File: src/rtl/mm_result_unloader.sv
// Result unloader for the 3x3 matrix-multiply MAC array: snapshots the nine
// accumulators on an unload edge and streams the valid rows x cols region row-major.
module mm_result_unloader #(
  parameter int RES_W = 10
) (
  input  logic               clk,
  input  logic               rst,
  input  logic               unload_res,
  input  logic [1:0]         row_w,
  input  logic [1:0]         col_x,
  input  logic [9*RES_W-1:0] mac_res,
  output logic [RES_W-1:0]   out_data,
  output logic               out_valid,
  input  logic               out_ready,
  output logic               out_last,
  output logic               busy,
  output logic               done
);

  localparam logic [1:0] IDLE   = 2'd0;
  localparam logic [1:0] STREAM = 2'd1;
  localparam logic [1:0] FIN    = 2'd2;

  logic [1:0]       state;
  logic             prev;
  logic             start;
  logic [1:0]       rows;
  logic [1:0]       cols;
  logic [1:0]       r;
  logic [1:0]       c;
  logic [3:0]       idx;
  logic             at_last_col;
  logic             at_last_row;
  logic [RES_W-1:0] snap [0:8];

  assign start       = unload_res & ~prev;
  assign idx         = 4'(r) * 4'd3 + 4'(c);
  assign at_last_col = (c == cols - 2'd1);
  assign at_last_row = (r == rows - 2'd1);

  // Outputs decode straight from registered state, so they are glitch-free
  // and independent of out_ready.
  assign busy      = (state == STREAM);
  assign out_valid = busy;
  assign out_last  = busy & at_last_col & at_last_row;
  assign out_data  = busy ? snap[idx] : '0;
  assign done      = (state == FIN);

  always_ff @(posedge clk) begin
    if (rst) begin
      state <= IDLE;
      prev  <= 1'b0;
      rows  <= 2'd0;
      cols  <= 2'd0;
      r     <= 2'd0;
      c     <= 2'd0;
      for (int k = 0; k < 9; k++) snap[k] <= '0;
    end else begin
      // The edge detector keeps tracking even while a stream is in flight,
      // so a level held high across done cannot retrigger.
      prev <= unload_res;
      case (state)
        IDLE: begin
          if (start) begin
            if (row_w != 2'd0 && col_x != 2'd0) begin
              for (int k = 0; k < 9; k++) snap[k] <= mac_res[k*RES_W +: RES_W];
              rows  <= row_w;
              cols  <= col_x;
              r     <= 2'd0;
              c     <= 2'd0;
              state <= STREAM;
            end else begin
              state <= FIN;
            end
          end
        end
        STREAM: begin
          if (out_ready) begin
            if (!at_last_col) begin
              c <= c + 2'd1;
            end else if (!at_last_row) begin
              c <= 2'd0;
              r <= r + 2'd1;
            end else begin
              state <= FIN;
            end
          end
        end
        FIN:     state <= IDLE;
        default: state <= IDLE;
      endcase
    end
  end

endmodule

File: config.mk
export PLATFORM = ihp-sg13g2
export DESIGN_NAME = mm_result_unloader
export DESIGN_NICKNAME = d
export VERILOG_FILES = /design/src/rtl/mm_result_unloader.sv
export SDC_FILE = /design/constraint.sdc
export NUM_CORES = 1
export LEC_CHECK = 0
export BUFFER_PORTS_ARGS = -buffer_cell sg13g2_buf_2
export CAP_MARGIN = 40
export CORE_UTILIZATION = 30
export CTS_CLUSTER_DIAMETER = 40
export DETAILED_ROUTE_END_ITERATION = 16
export PLACE_DENSITY = 0.55
export SLEW_MARGIN = 20
export SYNTH_ARGS = -nofsm -noshare
export SYNTH_HDL_FRONTEND = slang
export SYNTH_SLANG_ARGS = --single-unit
export TNS_END_PERCENT = 5
File: constraint.sdc
create_clock -name clk -period 1.5 [get_ports clk]
set_input_delay 0.225 -clock clk [delete_from_list [all_inputs] [get_ports clk]]
set_output_delay 0.225 -clock clk [all_outputs]
set_load 0.02 [all_outputs]
File: ihp-sg13g2_excerpts/config.mk
# Some lines of ihp-sg13g2/config.mk
# A value set with ?= is a default, which the design's own settings replace.
export DONT_USE_CELLS += \
sg13g2_lgcp_1 \
sg13g2_sighold \
sg13g2_slgcp_1 \
sg13g2_dfrbp_2
export IO_PLACER_V ?= Metal2
export IO_PLACER_H ?= Metal3
export CORE_MARGIN ?= 17.5
export PLACE_DENSITY ?= 0.65
export MIN_ROUTING_LAYER    ?= Metal2
export MAX_ROUTING_LAYER    ?= Metal5
File: ihp-sg13g2_excerpts/tech.lef
# Some lines of ihp-sg13g2/lef/sg13g2_tech.lef
LAYER Metal1
  TYPE ROUTING ;
  DIRECTION HORIZONTAL ;
  PITCH 0.42 ;
  WIDTH 0.16 ;
END Metal1
LAYER Metal2
  TYPE ROUTING ;
  DIRECTION VERTICAL ;
  PITCH 0.48 ;
  WIDTH 0.20 ;
END Metal2
LAYER Metal3
  TYPE ROUTING ;
  DIRECTION HORIZONTAL ;
  PITCH 0.42 ;
  WIDTH 0.20 ;
END Metal3
LAYER Metal4
  TYPE ROUTING ;
  DIRECTION VERTICAL ;
  PITCH 0.48 ;
  WIDTH 0.20 ;
END Metal4
LAYER Metal5
  TYPE ROUTING ;
  DIRECTION HORIZONTAL ;
  PITCH 0.42 ;
  WIDTH 0.20 ;
END Metal5
# Some lines of ihp-sg13g2/lef/sg13g2_stdcell.lef
SITE CoreSite
  CLASS CORE ;
  SIZE 0.48 BY 3.78 ;
END CoreSite
File: ihp-sg13g2_excerpts/setRC.tcl
# Some lines of ihp-sg13g2/setRC.tcl
# Resistance in kohm and capacitance in pF, per um of wire. Final timing uses extracted values instead.
set_layer_rc -layer Metal2 -resistance 2.53519E-03 -capacitance 1.69121E-04
set_layer_rc -layer Metal3 -resistance 1.54329E-03 -capacitance 1.82832E-04
set_layer_rc -layer Metal4 -resistance 6.31424E-04 -capacitance 1.66454E-04
set_layer_rc -layer Metal5 -resistance 6.84051E-04 -capacitance 8.57431E-05
set_wire_rc -signal -resistance 2.07259E-03 -capacitance 1.73072E-04
set_wire_rc -clock -resistance 2.48603E-03 -capacitance 1.44812E-04
File: ihp-sg13g2_excerpts/cells.lib
/* An excerpt, not the whole library; the values are those that the flow read. Cells: for some kinds
   of gate, the type with the most instances after synthesis of the first run. Some cells of the
   worst setup path after synthesis of the first run are included. Delay tables are given for some
   arcs of that path, cut to the rows and columns near its slews and loads. Where several tables fit
   an arc's edges, the slowest sets its delay; tables that set no delay on this path are left out.
   Further tables are examples, with their first few index points only. Other cells, attributes and
   tables are omitted. */
/* ihp-sg13g2/lib/sg13g2_stdcell_typ_1p20V_25C.lib */
library (sg13g2_stdcell_typ_1p20V_25C) {
  delay_model : table_lookup;
  capacitive_load_unit (1,pf);
  leakage_power_unit : "1pW";
  time_unit : "1ns";
  voltage_unit : "1V";
  input_threshold_pct_fall : 50;
  input_threshold_pct_rise : 50;
  nom_temperature : 25;
  nom_voltage : 1.2;
  output_threshold_pct_fall : 50;
  output_threshold_pct_rise : 50;
  slew_lower_threshold_pct_fall : 20;
  slew_lower_threshold_pct_rise : 20;
  slew_upper_threshold_pct_fall : 80;
  slew_upper_threshold_pct_rise : 80;
  operating_conditions (sg13g2_stdcell_typ_1p20V_25C) {
    process : 1;
    temperature : 25;
    voltage : 1.2;
  }
  power_lut_template (POWER_7x7ds1) {
    variable_1 : input_transition_time;
    variable_2 : total_output_net_capacitance;
  }
  lu_table_template (TIMING_DELAY_7x7ds1) {
    variable_1 : input_net_transition;
    variable_2 : total_output_net_capacitance;
  }
  power_lut_template (passive_POWER_7x1ds1) {
    variable_1 : input_transition_time;
  }
  cell (sg13g2_a21oi_1) {
    area : 9.072;
    cell_leakage_power : 114.477;
    pin (Y) {
      direction : "output";
      function : "!((A1*A2)+B1)";
      max_capacitance : 0.3;
    }
    pin (A1) {
      direction : "input";
      capacitance : 0.00301392;
    }
    pin (A2) {
      direction : "input";
      capacitance : 0.00304949;
    }
    pin (B1) {
      direction : "input";
      capacitance : 0.00287829;
    }
  }
  cell (sg13g2_a221oi_1) {
    area : 14.5152;
    pin (Y) {
      direction : "output";
      function : "!((A1*A2)+(B1*B2)+C1)";
      max_capacitance : 0.3;
      timing () {
        related_pin : "B1";
        timing_sense : negative_unate;
        timing_type : combinational;
        when : "(A1 * !A2 * B2 * !C1)";
        cell_rise (TIMING_DELAY_7x7ds1) {
          index_1 ("0.0186, 0.0966, 0.174");
          index_2 ("0.001, 0.0234");
          values ( \
            "0.0954356, 0.296232", \
            "0.122105, 0.32595", \
            "0.141586, 0.351917" \
          );
        }
      }
    }
    pin (A1) {
      direction : "input";
      capacitance : 0.00296655;
    }
    pin (A2) {
      direction : "input";
      capacitance : 0.00300247;
    }
    pin (B1) {
      direction : "input";
      capacitance : 0.00292453;
    }
    pin (B2) {
      direction : "input";
      capacitance : 0.00302059;
    }
    pin (C1) {
      direction : "input";
      capacitance : 0.0028559;
    }
  }
  cell (sg13g2_a22oi_1) {
    area : 10.8486;
    pin (Y) {
      direction : "output";
      function : "!((A1*A2)+(B1*B2))";
      max_capacitance : 0.3;
      timing () {
        related_pin : "B1";
        timing_sense : negative_unate;
        timing_type : combinational;
        when : "(A1 * !A2)";
        cell_rise (TIMING_DELAY_7x7ds1) {
          index_1 ("0.0186, 0.0966");
          index_2 ("0.001, 0.0234");
          values ( \
            "0.0570122, 0.189285", \
            "0.0875936, 0.225227" \
          );
        }
      }
    }
    pin (A1) {
      direction : "input";
      capacitance : 0.00310361;
    }
    pin (A2) {
      direction : "input";
      capacitance : 0.00309569;
    }
    pin (B1) {
      direction : "input";
      capacitance : 0.00303787;
    }
    pin (B2) {
      direction : "input";
      capacitance : 0.00301539;
    }
  }
  cell (sg13g2_buf_2) {
    area : 9.072;
    pin (X) {
      direction : "output";
      function : "A";
      max_capacitance : 0.6;
      timing () {
        related_pin : "A";
        timing_sense : positive_unate;
        timing_type : combinational;
        cell_rise (TIMING_DELAY_7x7ds1) {
          index_1 ("0.0186, 0.0966, 0.174");
          index_2 ("0.001, 0.0468");
          values ( \
            "0.0560683, 0.126202", \
            "0.0935084, 0.164723", \
            "0.117733, 0.190429" \
          );
        }
      }
    }
    pin (A) {
      direction : "input";
      capacitance : 0.00261926;
    }
  }
  cell (sg13g2_dfrbpq_1) {
    area : 48.9888;
    cell_leakage_power : 510.516;
    pin (Q) {
      direction : "output";
      function : "IQ";
      max_capacitance : 0.3;
      timing () {
        related_pin : "CLK";
        timing_sense : non_unate;
        timing_type : rising_edge;
        cell_rise (TIMING_DELAY_7x7ds1) {
          index_1 ("0.0186, 0.0966");
          index_2 ("0.001, 0.0234");
          values ( \
            "0.156312, 0.221556", \
            "0.193883, 0.259702" \
          );
        }
      }
    }
    pin (CLK) {
      direction : "input";
      capacitance : 0.00276968;
      internal_power () {
        rise_power (passive_POWER_7x1ds1) {
          index_1 ("0.0186, 0.0966, 0.174");
          values ( \
            "0.0110468, 0.0106605, 0.0106869" \
          );
        }
      }
    }
    pin (D) {
      direction : "input";
      capacitance : 0.00141962;
    }
    pin (RESET_B) {
      direction : "input";
      capacitance : 0.00508666;
    }
    ff (IQ,IQN) {
      clear : "RESET_B'";
      clocked_on : "CLK";
      next_state : "D";
    }
  }
  cell (sg13g2_mux2_1) {
    area : 18.144;
    cell_leakage_power : 246.339;
    pin (X) {
      direction : "output";
      function : "(!S*A0)+(S*A1)";
      max_capacitance : 0.3;
    }
    pin (A0) {
      direction : "input";
      capacitance : 0.00278055;
    }
    pin (A1) {
      direction : "input";
      capacitance : 0.00288461;
    }
    pin (S) {
      direction : "input";
      capacitance : 0.00505031;
    }
  }
  cell (sg13g2_nand2_1) {
    area : 7.2576;
    cell_leakage_power : 81.2456;
    pin (Y) {
      direction : "output";
      function : "!(A*B)";
      max_capacitance : 0.3;
      internal_power () {
        related_pin : "B";
        rise_power (POWER_7x7ds1) {
          index_1 ("0.0186, 0.0966");
          index_2 ("0.001, 0.0234");
          values ( \
            "0.00191815, 0.00206323", \
            "0.00176814, 0.00192937" \
          );
        }
      }
    }
    pin (A) {
      direction : "input";
      capacitance : 0.00288593;
    }
    pin (B) {
      direction : "input";
      capacitance : 0.00297812;
    }
  }
  cell (sg13g2_nand3_1) {
    area : 9.072;
    pin (Y) {
      direction : "output";
      function : "!(A*B*C)";
      max_capacitance : 0.3;
      timing () {
        related_pin : "C";
        timing_sense : negative_unate;
        timing_type : combinational;
        cell_fall (TIMING_DELAY_7x7ds1) {
          index_1 ("0.0186, 0.0966");
          index_2 ("0.001, 0.0234");
          values ( \
            "0.0571511, 0.192513", \
            "0.0828929, 0.223763" \
          );
        }
      }
    }
    pin (A) {
      direction : "input";
      capacitance : 0.00287977;
    }
    pin (B) {
      direction : "input";
      capacitance : 0.00300949;
    }
    pin (C) {
      direction : "input";
      capacitance : 0.00297917;
    }
  }
  cell (sg13g2_nor2b_1) {
    area : 9.072;
    pin (Y) {
      direction : "output";
      function : "!(A+!B_N)";
      max_capacitance : 0.3;
      timing () {
        related_pin : "B_N";
        timing_sense : positive_unate;
        timing_type : combinational;
        cell_rise (TIMING_DELAY_7x7ds1) {
          index_1 ("0.0186, 0.0966");
          index_2 ("0.001, 0.0234, 0.039");
          values ( \
            "0.0718906, 0.203199, 0.292994", \
            "0.105429, 0.236985, 0.327056" \
          );
        }
      }
    }
    pin (A) {
      direction : "input";
      capacitance : 0.00292348;
    }
    pin (B_N) {
      direction : "input";
      capacitance : 0.00226593;
    }
  }
  cell (sg13g2_o21ai_1) {
    area : 9.072;
    cell_leakage_power : 126.64;
    pin (Y) {
      direction : "output";
      function : "!((A1+A2)*B1)";
      max_capacitance : 0.3;
      timing () {
        related_pin : "A1";
        timing_sense : negative_unate;
        timing_type : combinational;
        cell_fall (TIMING_DELAY_7x7ds1) {
          index_1 ("0.0186, 0.0966");
          index_2 ("0.001, 0.0234");
          values ( \
            "0.0463427, 0.141384", \
            "0.0732122, 0.176555" \
          );
        }
      }
    }
    pin (A1) {
      direction : "input";
      capacitance : 0.00337155;
    }
    pin (A2) {
      direction : "input";
      capacitance : 0.0033406;
    }
    pin (B1) {
      direction : "input";
      capacitance : 0.00320963;
    }
  }
}
; Word level (Yosys, flattened, before mapping)
; Memory sizes are Yosys's and may differ from the RTL's.
; Index checks and enable logic that the tools add are counted.
[classes]
n_mux = 33
reduce_logical = 9
n_bitwise = 13
add_sub_neg = 5
eq_ne = 11
multipliers = 1
[op_table]
columns = op, n
row1 = $mux W10, 10
row2 = $mux W2, 13
row3 = $pmux W2 S2, 3
row4 = $or A1 B1 Y1, 9
row5 = $ne A2 B2 Y1 const B, 4
row6 = $mux W1, 7
row7 = $reduce_and A6 Y1, 1
row8 = $reduce_bool A2 Y1, 3
row9 = $reduce_and A5 Y1, 1
row10 = $add A2 B1 Y2 const B, 2
row11 = $add A4 B2 Y4, 1
row12 = $eq A2 B2 Y1, 2
row13 = $mul A2 B2 Y4 const B, 1
row14 = $ne A2 B1 Y1 const B, 2
row15 = $reduce_and A4 Y1, 1
row16 = $sub A2 B1 Y2 const B, 2
row17 = $and A1 B1 Y1, 3
row18 = $ne A3 B3 Y1 const B, 1
row19 = $reduce_and A3 Y1, 1
row20 = $eq A2 B1 Y1 const B, 1
row21 = $eq A2 B2 Y1 const B, 1
row22 = $logic_not A2 Y1, 1
row23 = $logic_and A1 B1 Y1, 1
row24 = $not A1 Y1, 1
[word_totals]
regBits = 11
output_inout_bits = 14
n_memories = 1
ramBits = 90
[mem_list]
columns = name, depth, width, rd, rd_clocked_by_memory_dff, wr, line
row1 = snap, 9, 10, 1, 0, 9, 34  ; logic [RES_W-1:0] snap [0:8];

; Depth between registers and ports, before layout
; Gate-level depths: netlist of the first run.
[logic_depth]
depth_word = 8
ltp_mapped = 9
depth_no_buf = 6

; Worst setup path after synthesis of the first run
; Ideal clock, no wire load.
[synth_path]
kind = register -> output
from = register r[0]
to = output out_data[1]
setup_slack_ps = 217
arrival_time_ps = 1058
stages_incl_launch_ff = 9
path_buffers = 3
cell_sequence = dfrbpq_1 -> buf_8 -> nor2b_1 -> buf_2 -> buf_8 -> nand3_1 -> a22oi_1 -> o21ai_1 -> a221oi_1
[synth_between]
elab_chain_len = 4
[synth_rtl]
columns = item, line
row1 = start: declaration, 29  ; logic [1:0] r;
row2 = start signal: assignment, 83  ; r <= r + 2'd1;
row3 = $mul A2 B2 Y4, 37  ; assign idx = 4'(r) * 4'd3 + 4'(c);
row4 = $add A4 B2 Y4, 37
row5 = $mem_v2 Z9 W10, -
row6 = $mux W10, 46  ; assign out_data = busy ? snap[idx] : '0;
row7 = end: declaration, 12  ; output logic [RES_W-1:0] out_data,
; No other way between the ends.

; Worst setup path after layout of the first run
[layout_path]
from = register c[1]
to = output out_data[7]
[layout_between]
elab_chain_len = 3
[layout_rtl]
columns = item, line
row1 = start: declaration, 30  ; logic [1:0] c;
row2 = start signal: assignment, 80  ; c <= c + 2'd1;
row3 = $add A4 B2 Y4, 37
row4 = $mem_v2 Z9 W10, -
row5 = $mux W10, 46
; No other way between the ends.

; Use of the excerpt's cells after synthesis of the first run
[synth_cells_by_type]
columns = lib_cell, n, area_um2
row1 = nand2_1, 201, 1458.8
row2 = a21oi_1, 139, 1261.0
row3 = dfrbpq_1, 101, 4947.9
row4 = o21ai_1, 56, 508.0
row5 = nand3_1, 31, 281.2
row6 = mux2_1, 25, 453.6
row7 = buf_2, 21, 190.5
row8 = a221oi_1, 19, 275.8
row9 = a22oi_1, 16, 173.6
row10 = nor2b_1, 14, 127.0
row11 = other types (26), 192, 2199.1
row12 = all cells, 815, 11876.5

; Slew, load and delay along the worst setup path after synthesis of the first run
; Ideal clock, no wire load.
[synth_launch]
kind = register -> output
launch_clk_at_ns = 0.0000
[synth_path_arcs]
columns = lib_cell, arc, edges, input_transition_ns, output_load_pF, arc_delay_ns
row1 = dfrbpq_1, CLK to Q, rise to rise, 0.0000, 0.0087, 0.1698
row2 = buf_8, A to X, rise to rise, 0.0467, 0.0242, 0.0786
row3 = nor2b_1, B_N to Y, rise to rise, 0.0268, 0.0027, 0.0852
row4 = buf_2, A to X, rise to rise, 0.0426, 0.0335, 0.1176
row5 = buf_8, A to X, rise to rise, 0.0786, 0.0296, 0.0963
row6 = nand3_1, C to Y, rise to fall, 0.0308, 0.0029, 0.0727
row7 = a22oi_1, B1 to Y, fall to rise, 0.0581, 0.0035, 0.0873
row8 = o21ai_1, A1 to Y, rise to fall, 0.0746, 0.0029, 0.0743
row9 = a221oi_1, B1 to Y, fall to rise, 0.0467, 0.0200, 0.2763
[synth_path_end]
arrival_time_ns = 1.0582
required_time_ns = 1.2750
setup_slack_ns = 0.2168

==> results of run 1 <==
-- placed cells by master, fill, tap and decap left out, types with 5 or more instances in the layout --
master and instances:
nand2_1 201, buf_2 155, a21oi_1 136, tiehi 101, dfrbpq_1 97, buf_1 88
o21ai_1 56, nand3_1 31, buf_8 29, nand2b_1 25, mux2_1 25, inv_1 19
a221oi_1 19, buf_16 17, or2_1 16, nor2_1 16, a22oi_1 16, or3_1 12
nor2b_1 11, a21o_1 9, nor3_1 9, dlygate4sd3_1 9, buf_4 8, and2_1 7
nor4_1 5
-- through the flow --
stage	instance area (um2)	total power [mW]	utilization	std cells	setup slack (ns)
3_3_place_gp	14200	4.65	0.364	1112	-0.106
3_5_place_dp	14200	4.66	0.364	1112	-0.121
4_1_cts	15100	7.16	0.389	1144	-0.364
5_1_grt	15500	7.40	0.397	1156	-0.548
2_1_floorplan	12600	4.39	-	915	0.217
6_report	15500	7.13	0.397	1156	-0.339
-- worst min-delay path, stage by stage --
cell and delay, ns:
buf_2 0.06, nand2_1 0.03, a21oi_1 0.05
-- area by class of cell --
cell class,instances,area [um2],share of cell area
clock inverter,11,59.9,0.00387
multi-input combinational,625,5880,0.380
clock buffer,17,749,0.0485
inverter,12,76.2,0.00493
sequential,101,4960,0.320
timing repair buffer,289,3010,0.195
tie,101,733,0.0474
-- path summary, 6_finish.rpt --
path	start	cells after the start	endpoint
worst max register to register	r[1]	7	r[0]
worst min-delay path	mac_res[81]	3	snap[8][1]
worst max-delay path	c[1]	10	out_data[7]
worst min register to register	snap[5][4]	2	snap[5][4]
-- repair_timing --
| action | in CTS | in global routing |
|---|---|---|
| setup buffers | 4 | 3 |
| setup endpoints to repair | 11 | 42 |
| pin swaps | 11 | 14 |
| hold buffers | 0 | 9 |
| gates resized for setup | 23 | 25 |
| endpoints found under the hold margin | 0 | 9 |
-- kinds of logic after synthesis --
| family | Yosys count | synth area share |
|---|---|---|
| AND/OR/NAND/NOR | 356 | 0.249 |
| AO/OA/AOI/OAI | 239 | 0.196 |
| flip-flops | 101 | 0.417 |
| buffers and inverters | 88 | 0.0930 |
| multiplexers | 26 | 0.0399 |
| XOR/XNOR | 4 | 0.00489 |
| other | 1 | 0.000611 |
-- report_power, final --
group          internal, mW  switching (mW)
clock network          1.62           0.836
logic                 0.372           0.404
registers              3.82          0.0756
-- per-layer routing --
metal | global-route usage | up-vias | share of wire
Metal1 | - | 3458 | -
Metal2 | 0.180 | 2935 | 0.52
Metal3 | 0.124 | 115 | 0.46
Metal4 | 0 | 0 | 0.026
Metal5 | 0 | - | 0
-- sequential cells by signal, indices dropped and copies added, names as in the netlist --
signal  flops
cols        2
c           2
snap       90
rows        2
r           2
prev        1
state       2
==> summary.txt, run 1 <==
status: finished, violations left
failing checks: max-fanout violations, negative setup slack
ys flop type: dfrbpq_1
Die Y: 234 um
port buffer count: 111
hold slack: 0.0736 ns
Via Count: 6508
CP max-delay cell: dfrbpq_2
Syn Std Cell Area: 11900 um2
Post-Route WL: 30.7 mm
Die Wd: 234 um
total gr overflow: 0
Tcrit/Tclk final: 1.23
RSZ-0062 raised after global routing: yes
# rows: 52
via/cell ratio: 5.63
DR WL/cell: 26.6 um
initial antenna violation count: 0
top-count cell post-synth: nand2_1
clk buf depth: 2
DRC viols: 0
worst-path cell chain: buf_8 -> buf_8 -> nor2b_2 -> buf_8 -> a21oi_1 -> o21ai_1 -> a22oi_1 -> a221oi_1 -> buf_2 -> buf_8
initial core utilization: 0.305
initial DRC count: 306
# nets final: 1245
H-tree Lvls: 4
Worst slew margin: 0.890
Syn Area/Cell: 14.6 um2
CP top delay family: buffers and inverters
fraction of layout cells with a size suffix above 1: 0.202
post-synth top area share: 0.417
WS Path Type: reg2out
clock root buffer: buf_8
VDD IR max: 0.00864 V
Setup WS post-layout: -0.339 ns
CTS tree: done
leading area contributor after synthesis: dfrbpq_1
clock sinks: 101
routed wl Metal4: 784 um
CP Data Arrival Time: 1.61 ns
remaining antenna violation count after routing: 0
routed wl Metal3: 14.1 mm
GRT Util Overall: 0.0746
minimum clock period: 1.84 ns
Yosys reg bits: 101
number of diodes: 0
P per Cell Area: 461 nW/um2
Buf/Inv on CP: 5
die area: 54700 um2
Worst-Skew Late Latency: 0.32 ns
Worst EP required: 1.27 ns
max-fanout violation count: 1
Layout area overhead: 30.2%
GP Congestion: 0.494
CP Launch Type: flip-flop
top cells by count, synth: nand2_1 (201), a21oi_1 (139), dfrbpq_1 (101), o21ai_1 (56), nand3_1 (31)
number of global-route vias before repair: 6790
Synth cell types: 36
Setup Total Neg Slack: -3.03 ns
CP endpoint kind: output port
Gate Count Post-Synth: 815
yosys warns: 8
Fin. Hold Viols: 0
core area: 39000 um2
Worst-path clk slew: 0.03 ns
Max Cap Viol: 0
tap cell count: 0
register area share after synthesis: 0.417
crit-path most repeated cell: buf_8
IO Pins: 112
clk_skew: 0.0228 ns
CTS Buf Count: 17
actual slew at the worst max-slew pin: 0.275 ns
fillers: 2543
largest net degree at the start of global routing: 17
Pleak: 1540 nW
1st-pass router iterations: 5
Critical Path Max Stage Delay: 0.19 ns
leading post-synthesis cells by cell area: dfrbpq_1 (42%), nand2_1 (12%), a21oi_1 (11%)
first-pass GRT wire length: 46.2 mm
max-slew violations: 0
Max Fclk: 544 MHz
Setup violations, final: 11
largest fanout on the critical path: 8
Hold/Removal Path Class: in2reg
post-DP HPWL: 25.3 mm
Metal2 wire length: 15.8 mm
internal reg-to-reg setup slack: 0.16 ns
Note: power is estimated with default switching activity, not from simulation.
==> run 2: changes to the inputs <==
Settings changed: ABC_AREA set to 1, CTS_BUF_LIST set to sg13g2_buf_8, PLACE_DENSITY 0.55 to 0.56.
==> summary.txt, run 2 <==
Post-Route WL: 21.9 mm (-29%)
worst-path cell chain: buf_8 -> inv_8 -> nand2_2 -> nand3_1 -> nand3_1 -> buf_2 -> nand2_2 -> buf_4 -> nand2_1 -> nand3_1 -> nand2_2 -> nand2_2 -> a21oi_2 -> buf_8
ys flop type: dfrbpq_1
port buffer count: 111 (unchanged)
Worst EP required: 1.27 ns (about the same)
GP Congestion: 0.490 (-0.83%)
initial DRC count: 169 (-45%)
total gr overflow: 0 (unchanged)
CTS tree: done
CP Data Arrival Time: 1.53 ns (-0.08 ns)
Fin. Hold Viols: 0 (unchanged)
Setup violations, final: 10 (-1)
HP Start: unload_res
1st-pass router iterations: 4 (-1)
RSZ-0062 raised after global routing: yes
commonest non-fill, non-tap cell in the layout: nand2_1
via/cell ratio: 4.92 (-13%)
CP Launch Type: flip-flop
clock root buffer: buf_8
leading area contributor after synthesis: dfrbpq_1
Worst-path clk slew: 0.04 ns (about the same)
commonest cells after routing, fill and taps aside: nand2_1 (154), buf_2 (126), o21ai_1 (119)
leading post-synthesis cells by cell area: dfrbpq_1 (49%), nand2_1 (11%), o21ai_1 (11%)
CP top delay family: simple AND/OR/NAND/NOR gates
Layout area overhead: 24.8%
cts hold-fix bufs: 0 (unchanged)
largest fanout on the critical path: 7 (-1)
VDD IR max: 0.0138 V (+60%)
failing checks: max-fanout violations, negative setup slack
H-tree Lvls: 4 (unchanged)
CP max-delay cell: dfrbpq_2
actual slew at the worst max-slew pin: 0.247 ns (-0.0278 ns)
Largest Register: snap
fillers: 2191 (-14%)
max-fanout violation count: 1 (unchanged)
initial antenna violation count: 0 (unchanged)
Die Y: 219 um (-6.6%)
Max Cap Viol: 0 (unchanged)
DRC viols: 0 (unchanged)
number of global-route vias before repair: 5316 (-22%)
Tcrit/Tclk final: 1.17 (-0.0555)
Setup WS post-layout: -0.256 ns (+0.0832 ns)
die area: 47800 um2 (-13%)
CTS Buf Count: 17 (unchanged)
Worst-Skew Late Latency: 0.24 ns (-0.08 ns)
max-slew violations: 0 (unchanged)
Yosys reg bits: 101 (unchanged)
top-count cell post-synth: nand2_1
remaining antenna violation count after routing: 0 (unchanged)
reg-to-reg endpoint: snap[5][6]
clk buf depth: 2 (unchanged)
first-pass GRT wire length: 33.6 mm (-27%)
Buf/Inv on CP: 5 (unchanged)
Register-to-Register Path Depth: 8 (+1)
minimum clock period: 1.76 ns (-0.0832 ns)
core area: 33200 um2 (-15%)
largest net degree at the start of global routing: 17 (unchanged)
Syn Std Cell Area: 10100 um2 (-15%)
post-DP HPWL: 18.3 mm (-28%)
Worst slew margin: 0.901 (+0.0111)
WS Path Type: reg2out
yosys warns: 8 (unchanged)
Syn Area/Cell: 14.5 um2 (-0.24%)
fraction of layout cells with a size suffix above 1: 0.224 (+0.0213)
number of diodes: 0 (unchanged)
status: finished, violations left
FF+latch area: 4950 um2 (about the same)
Synth cell types: 25 (-31%)
GRT Util Overall: 0.0631 (-0.0115)
register area share after synthesis: 0.490 (+0.0731)
# nets final: 1068 (-14%)
CP endpoint kind: output port
Pleak: 1340 nW (-13%)
# rows: 48 (-7.7%)
reg-to-reg critical path startpoint: state[1]
initial core utilization: 0.305 (about the same)
routed wl Metal3: 10.3 mm (-27%)
Die Wd: 219 um (-6.6%)
Via Count: 4819 (-26%)
internal reg-to-reg setup slack: 0.22 ns (+0.06 ns)
clk_skew: 0.00883 ns (-0.0139 ns)
Hold Path Stages: 3 (unchanged)
Max Fclk: 570 MHz (+4.7%)
Critical Path Max Stage Delay: 0.20 ns (about the same)
critical path depth: 14 (+4)
Gate Count Post-Synth: 695 (-15%)
Core Util, Final: 0.380 (-0.0169)
IO Pins: 112 (unchanged)
P per Cell Area: 582 nW/um2 (+26%)
Hold EP: prev
Setup Total Neg Slack: -2.41 ns (+0.619 ns)
Metal2 wire length: 11.3 mm (-29%)
routed wl Metal4: 304 um (-61%)
area occupied by multi-input gates: 3760 um2 (-36%)
DR WL/cell: 22.4 um (-16%)
post-synth top area share: 0.490 (+0.0731)
tap cell count: 0 (unchanged)
Hold/Removal Path Class: in2reg
crit-path most repeated cell: nand2_2
top cells by count, synth: nand2_1 (156), o21ai_1 (119), dfrbpq_1 (101), inv_1 (101), nand3_1 (48)
clock sinks: 101 (unchanged)
Largest register FFs: 90 (unchanged)
-- run 2: cell types whose count changed after synthesis, moves of 19 or more --
cell | previous run | this run
a21oi_1 | 139 | 23
inv_1 | 9 | 101
o21ai_1 | 56 | 119
nand2_1 | 201 | 156
nand2_2 | 0 | 27
mux2_1 | 25 | 0
nand2b_1 | 26 | 5
nor2_1 | 17 | 38
a221oi_1 | 19 | 0
-- run 2: per-stage QoR --
| stage | cells | setup WS, ns | power (mW) | instance area (um2) | hold slack (ns) |
|---|---|---|---|---|---|
| 3_5_place_dp | 946 | -0.0575 | 5.80 | 12000 | 0.291 |
| 5_1_grt | 979 | -0.415 | 7.72 | 12600 | 0.114 |
| 2_1_floorplan | 795 | 0.236 | 5.15 | 10800 | 0.277 |
| 4_1_cts | 976 | -0.289 | 7.40 | 12600 | 0.119 |
| 3_3_place_gp | 946 | -0.0266 | 5.79 | 12000 | 0.289 |
| 6_report | 979 | -0.256 | 7.34 | 12600 | 0.142 |
-- run 2: cells by family after synthesis --
family / count (synthesis) / synth area share
AO/OA/AOI/OAI: 152 / 0.142
other: 1 / 0.000718
AND/OR/NAND/NOR: 282 / 0.224
buffers and inverters: 155 / 0.138
flip-flops: 101 / 0.490
XOR/XNOR: 4 / 0.00575
-- run 2: worst max path at each step --
stage	start	endpoint	slack, ns
3_5_place_dp	r[0]	out_data[8]	-0.06
3_3_place_gp	r[0]	out_data[8]	-0.03
2_1_floorplan	r[0]	out_data[0]	0.24
6_report	r[0]	out_data[5]	-0.26
4_1_cts	r[0]	out_data[5]	-0.29
5_1_grt	r[0]	out_data[2]	-0.42
-- run 2: routing by layer --
layer,GRT usage,vias to the layer above,part of all wire
Metal1,-,2714,-
Metal5,0,-,0
Metal4,0.00138,0,0.014
Metal3,0.108,31,0.47
Metal2,0.147,2074,0.51
-- run 2: area by class of cell --
type	instances	area share
Inverter	107	0.0482
Tie cell	101	0.0581
Clock buffer	17	0.0318
Multi-Input combinational cell	438	0.298
Clock inverter	11	0.00475
Timing Repair Buffer	204	0.166
Sequential cell	101	0.393
-- run 2: worst min-delay path: stages --
cell	delay, ns
buf_2	0.06
inv_2	0.03
nor2_1	0.03
-- run 2: report_power, final --
group / switching, mW / internal [mW] / total (mW)
Combinational: 1.02 / 0.775 / 1.79
Sequential: 0.0606 / 3.93 / 3.99
Clock: 0.703 / 0.849 / 1.55
Total: 1.78 / 5.56 / 7.34
-- run 2: repair_timing --
action,in CTS,in global routing
setup buffers,2,3
cloned,0,0
pin swaps,2,0
gates resized for setup,8,3
setup endpoints to repair,10,21
==> run 3: changes to the inputs <==
Settings changed: CORE_MARGIN set to 30.
==> summary.txt, run 3 (same netlist as run 2, synthesis figures left out) <==
clock sinks: 101 (unchanged)
clock root buffer: buf_8
cts hold-fix bufs: 0 (unchanged)
IO Pins: 112 (unchanged)
post-DP HPWL: 19.6 mm (+7.2%)
CP Launch Type: flip-flop
initial DRC count: 135 (-20%)
core area: 33200 um2 (unchanged)
largest net degree at the start of global routing: 17 (unchanged)
Worst Setup SP: r[0]
DR WL/cell: 23.6 um (+5.3%)
Worst slew margin: 0.903 (+0.00167)
sequential power share: 0.543 (about the same)
via/cell ratio: 4.87 (-1.1%)
VDD IR max: 0.00684 V (-51%)
Metal2 wire length: 12.3 mm (+9.3%)
dpl ws: -0.0566 ns (+0.000982 ns)
P_sw: 1.77 mW (-0.71%)
Post-Route WL: 23.0 mm (+5.0%)
status: finished, violations left
Core Util, Final: 0.384 (+0.00355)
max-fanout violation count: 1 (unchanged)
max-slew violations: 0 (unchanged)
tap cell count: 0 (unchanged)
Placement Cell Area: 11900 um2 (-0.60%)
commonest non-fill, non-tap cell in the layout: nand2_1
Pleak: 1320 nW (-0.98%)
Largest Register: snap
critical path depth: 14 (unchanged)
H-tree Lvls: 4 (unchanged)
GRT Util Overall: 0.0528 (-0.0103)
number of diodes: 0 (unchanged)
CTS Buf Count: 17 (unchanged)
crit-path most repeated cell: nand2_2
Worst-Skew Late Latency: 0.24 ns (about the same)
Setup WS post-layout: -0.236 ns (+0.0203 ns)
Hold/Removal Path Class: in2reg
die area: 59300 um2 (+24%)
design area: 12700 um2 (+0.94%)
Die Wd: 244 um (+11%)
first-pass GRT wire length: 34.4 mm (+2.5%)
largest fanout on the critical path: 8 (+1)
initial antenna violation count: 0 (unchanged)
Critical Path Max Stage Delay: 0.20 ns (about the same)
GP Congestion: 0.512 (+4.4%)
commonest cells after routing, fill and taps aside: nand2_1 (153), o21ai_1 (119), inv_1 (112), buf_2 (112), tiehi (101)
Worst-path clk slew: 0.03 ns (about the same)
clk_skew: 0.00497 ns (-0.00386 ns)
reg-to-reg critical path startpoint: state[1]
minimum clock period: 1.74 ns (-0.0203 ns)
RSZ-0062 raised after global routing: yes
DRC viols: 0 (unchanged)
P per Cell Area: 579 nW/um2 (-0.58%)
Setup violations, final: 10 (unchanged)
Max Fclk: 576 MHz (+1.2%)
Register-to-Register Path Depth: 7 (-1)
Layout area overhead: 25.9%
CP Data Arrival Time: 1.51 ns (-0.02 ns)
Fin. Hold Viols: 0 (unchanged)
hold slack: 0.135 ns (-0.00699 ns)
# nets final: 1066 (-0.19%)
top routing layer in use: Metal4
Via Count: 4758 (-1.3%)
initial core utilization: 0.305 (unchanged)
P_int: 5.60 mW (+0.68%)
Die Y: 244 um (+11%)
Sw Share: 0.240 (-0.00256)
CP top delay family: simple AND/OR/NAND/NOR gates
reg-to-reg endpoint: snap[1][5]
remaining antenna violation count after routing: 0 (unchanged)
port buffer count: 111 (unchanged)
number of global-route vias before repair: 5185 (-2.5%)
Tcrit/Tclk final: 1.16 (-0.0136)
Clk network pwr share: 0.208 (-0.004)
failing checks: max-fanout violations, negative setup slack
HP Start: unload_res
clk buf depth: 2 (unchanged)
1st-pass router iterations: 4 (unchanged)
actual slew at the worst max-slew pin: 0.243 ns (-0.00419 ns)
CTS tree: done
# rows: 48 (unchanged)
crit path capture: out_data[2]
total gr overflow: 0 (unchanged)
routed wl Metal3: 10.4 mm (+1.2%)
Logic pwr share: 0.249 (+0.005)
Largest register FFs: 90 (unchanged)
WS Path Type: reg2out
Setup Total Neg Slack: -2.22 ns (+0.193 ns)
CP endpoint kind: output port
worst-path cell chain: buf_8 -> inv_8 -> nand2_2 -> nand3_1 -> nand3_1 -> buf_4 -> nand2_2 -> buf_8 -> nand2_2 -> nand3_1 -> nand2_1 -> nand2_2 -> a21oi_2 -> buf_8
Max Cap Viol: 0 (unchanged)
Worst EP required: 1.27 ns (about the same)
routed wl Metal4: 234 um (-23%)
fraction of layout cells with a size suffix above 1: 0.223 (-0.000566)
Buf/Inv on CP: 5 (unchanged)
CP max-delay cell: dfrbpq_2
internal reg-to-reg setup slack: 0.21 ns (about the same)
run 3: changes by cell type in the layout (fill, tap and decap cells not counted), sizes merged:
cell and change:
buf -2
run 3: how the worst min path moves through the flow:
stage                      end  slack (ns)  cells after the start
floorplan           snap[8][0]        0.28                      2
global placement    snap[6][8]        0.29                      2
detailed placement  snap[6][8]        0.29                      2
CTS                       prev        0.11                      3
global route              prev        0.11                      3
finish                    prev        0.13                      3
run 3: power by group through the flow:
stage | Clock (mW) | Sequential [mW] | Combinational (mW)
2_1_floorplan | 0 | 4.01 | 1.14
3_3_place_gp | 0 | 4.03 | 1.72
3_5_place_dp | 0 | 4.03 | 1.72
4_1_cts | 1.58 | 4.00 | 1.83
5_1_grt | 1.67 | 4.01 | 2.04
6_report | 1.53 | 3.99 | 1.83
run 3: per-layer routing:
| metal | global-route usage | vias up |
|---|---|---|
| Metal5 | 0 | - |
| Metal4 | 0.000147 | 0 |
| Metal3 | 0.0878 | 39 |
| Metal2 | 0.127 | 2013 |
| Metal1 | - | 2706 |
run 3: through the flow:
step	instances	power, mW
5_1_grt	977	7.71
2_1_floorplan	795	5.15
3_5_place_dp	943	5.75
4_1_cts	976	7.40
3_3_place_gp	943	5.75
6_report	977	7.36
run 3: repair_timing:
action | in CTS | in global routing
endpoints found under the setup margin | 10 | 11
endpoints found under the hold margin | 0 | 0
pin swaps | 7 | 11
resized for setup | 28 | 8
setup buffers | 5 | 2
run 3: cell type report:
cell class | count | area [um2]
sequential | 101 | 4950
fill | 2230 | 20500
inverter | 107 | 608
timing repair buffer | 202 | 2180
clock buffer | 17 | 401
clock inverter | 11 | 59.9
multi-input combinational | 438 | 3790
tie | 101 | 733
run 3: worst reg2reg max path, stage delays in order (launching register included):
cell and delay [ns]:
dfrbpq_1 0.20, nor2_1 0.11, and2_1 0.12, nand2_1 0.07
nand2_1 0.13, buf_1 0.21, buf_1 0.23, o21ai_1 0.09
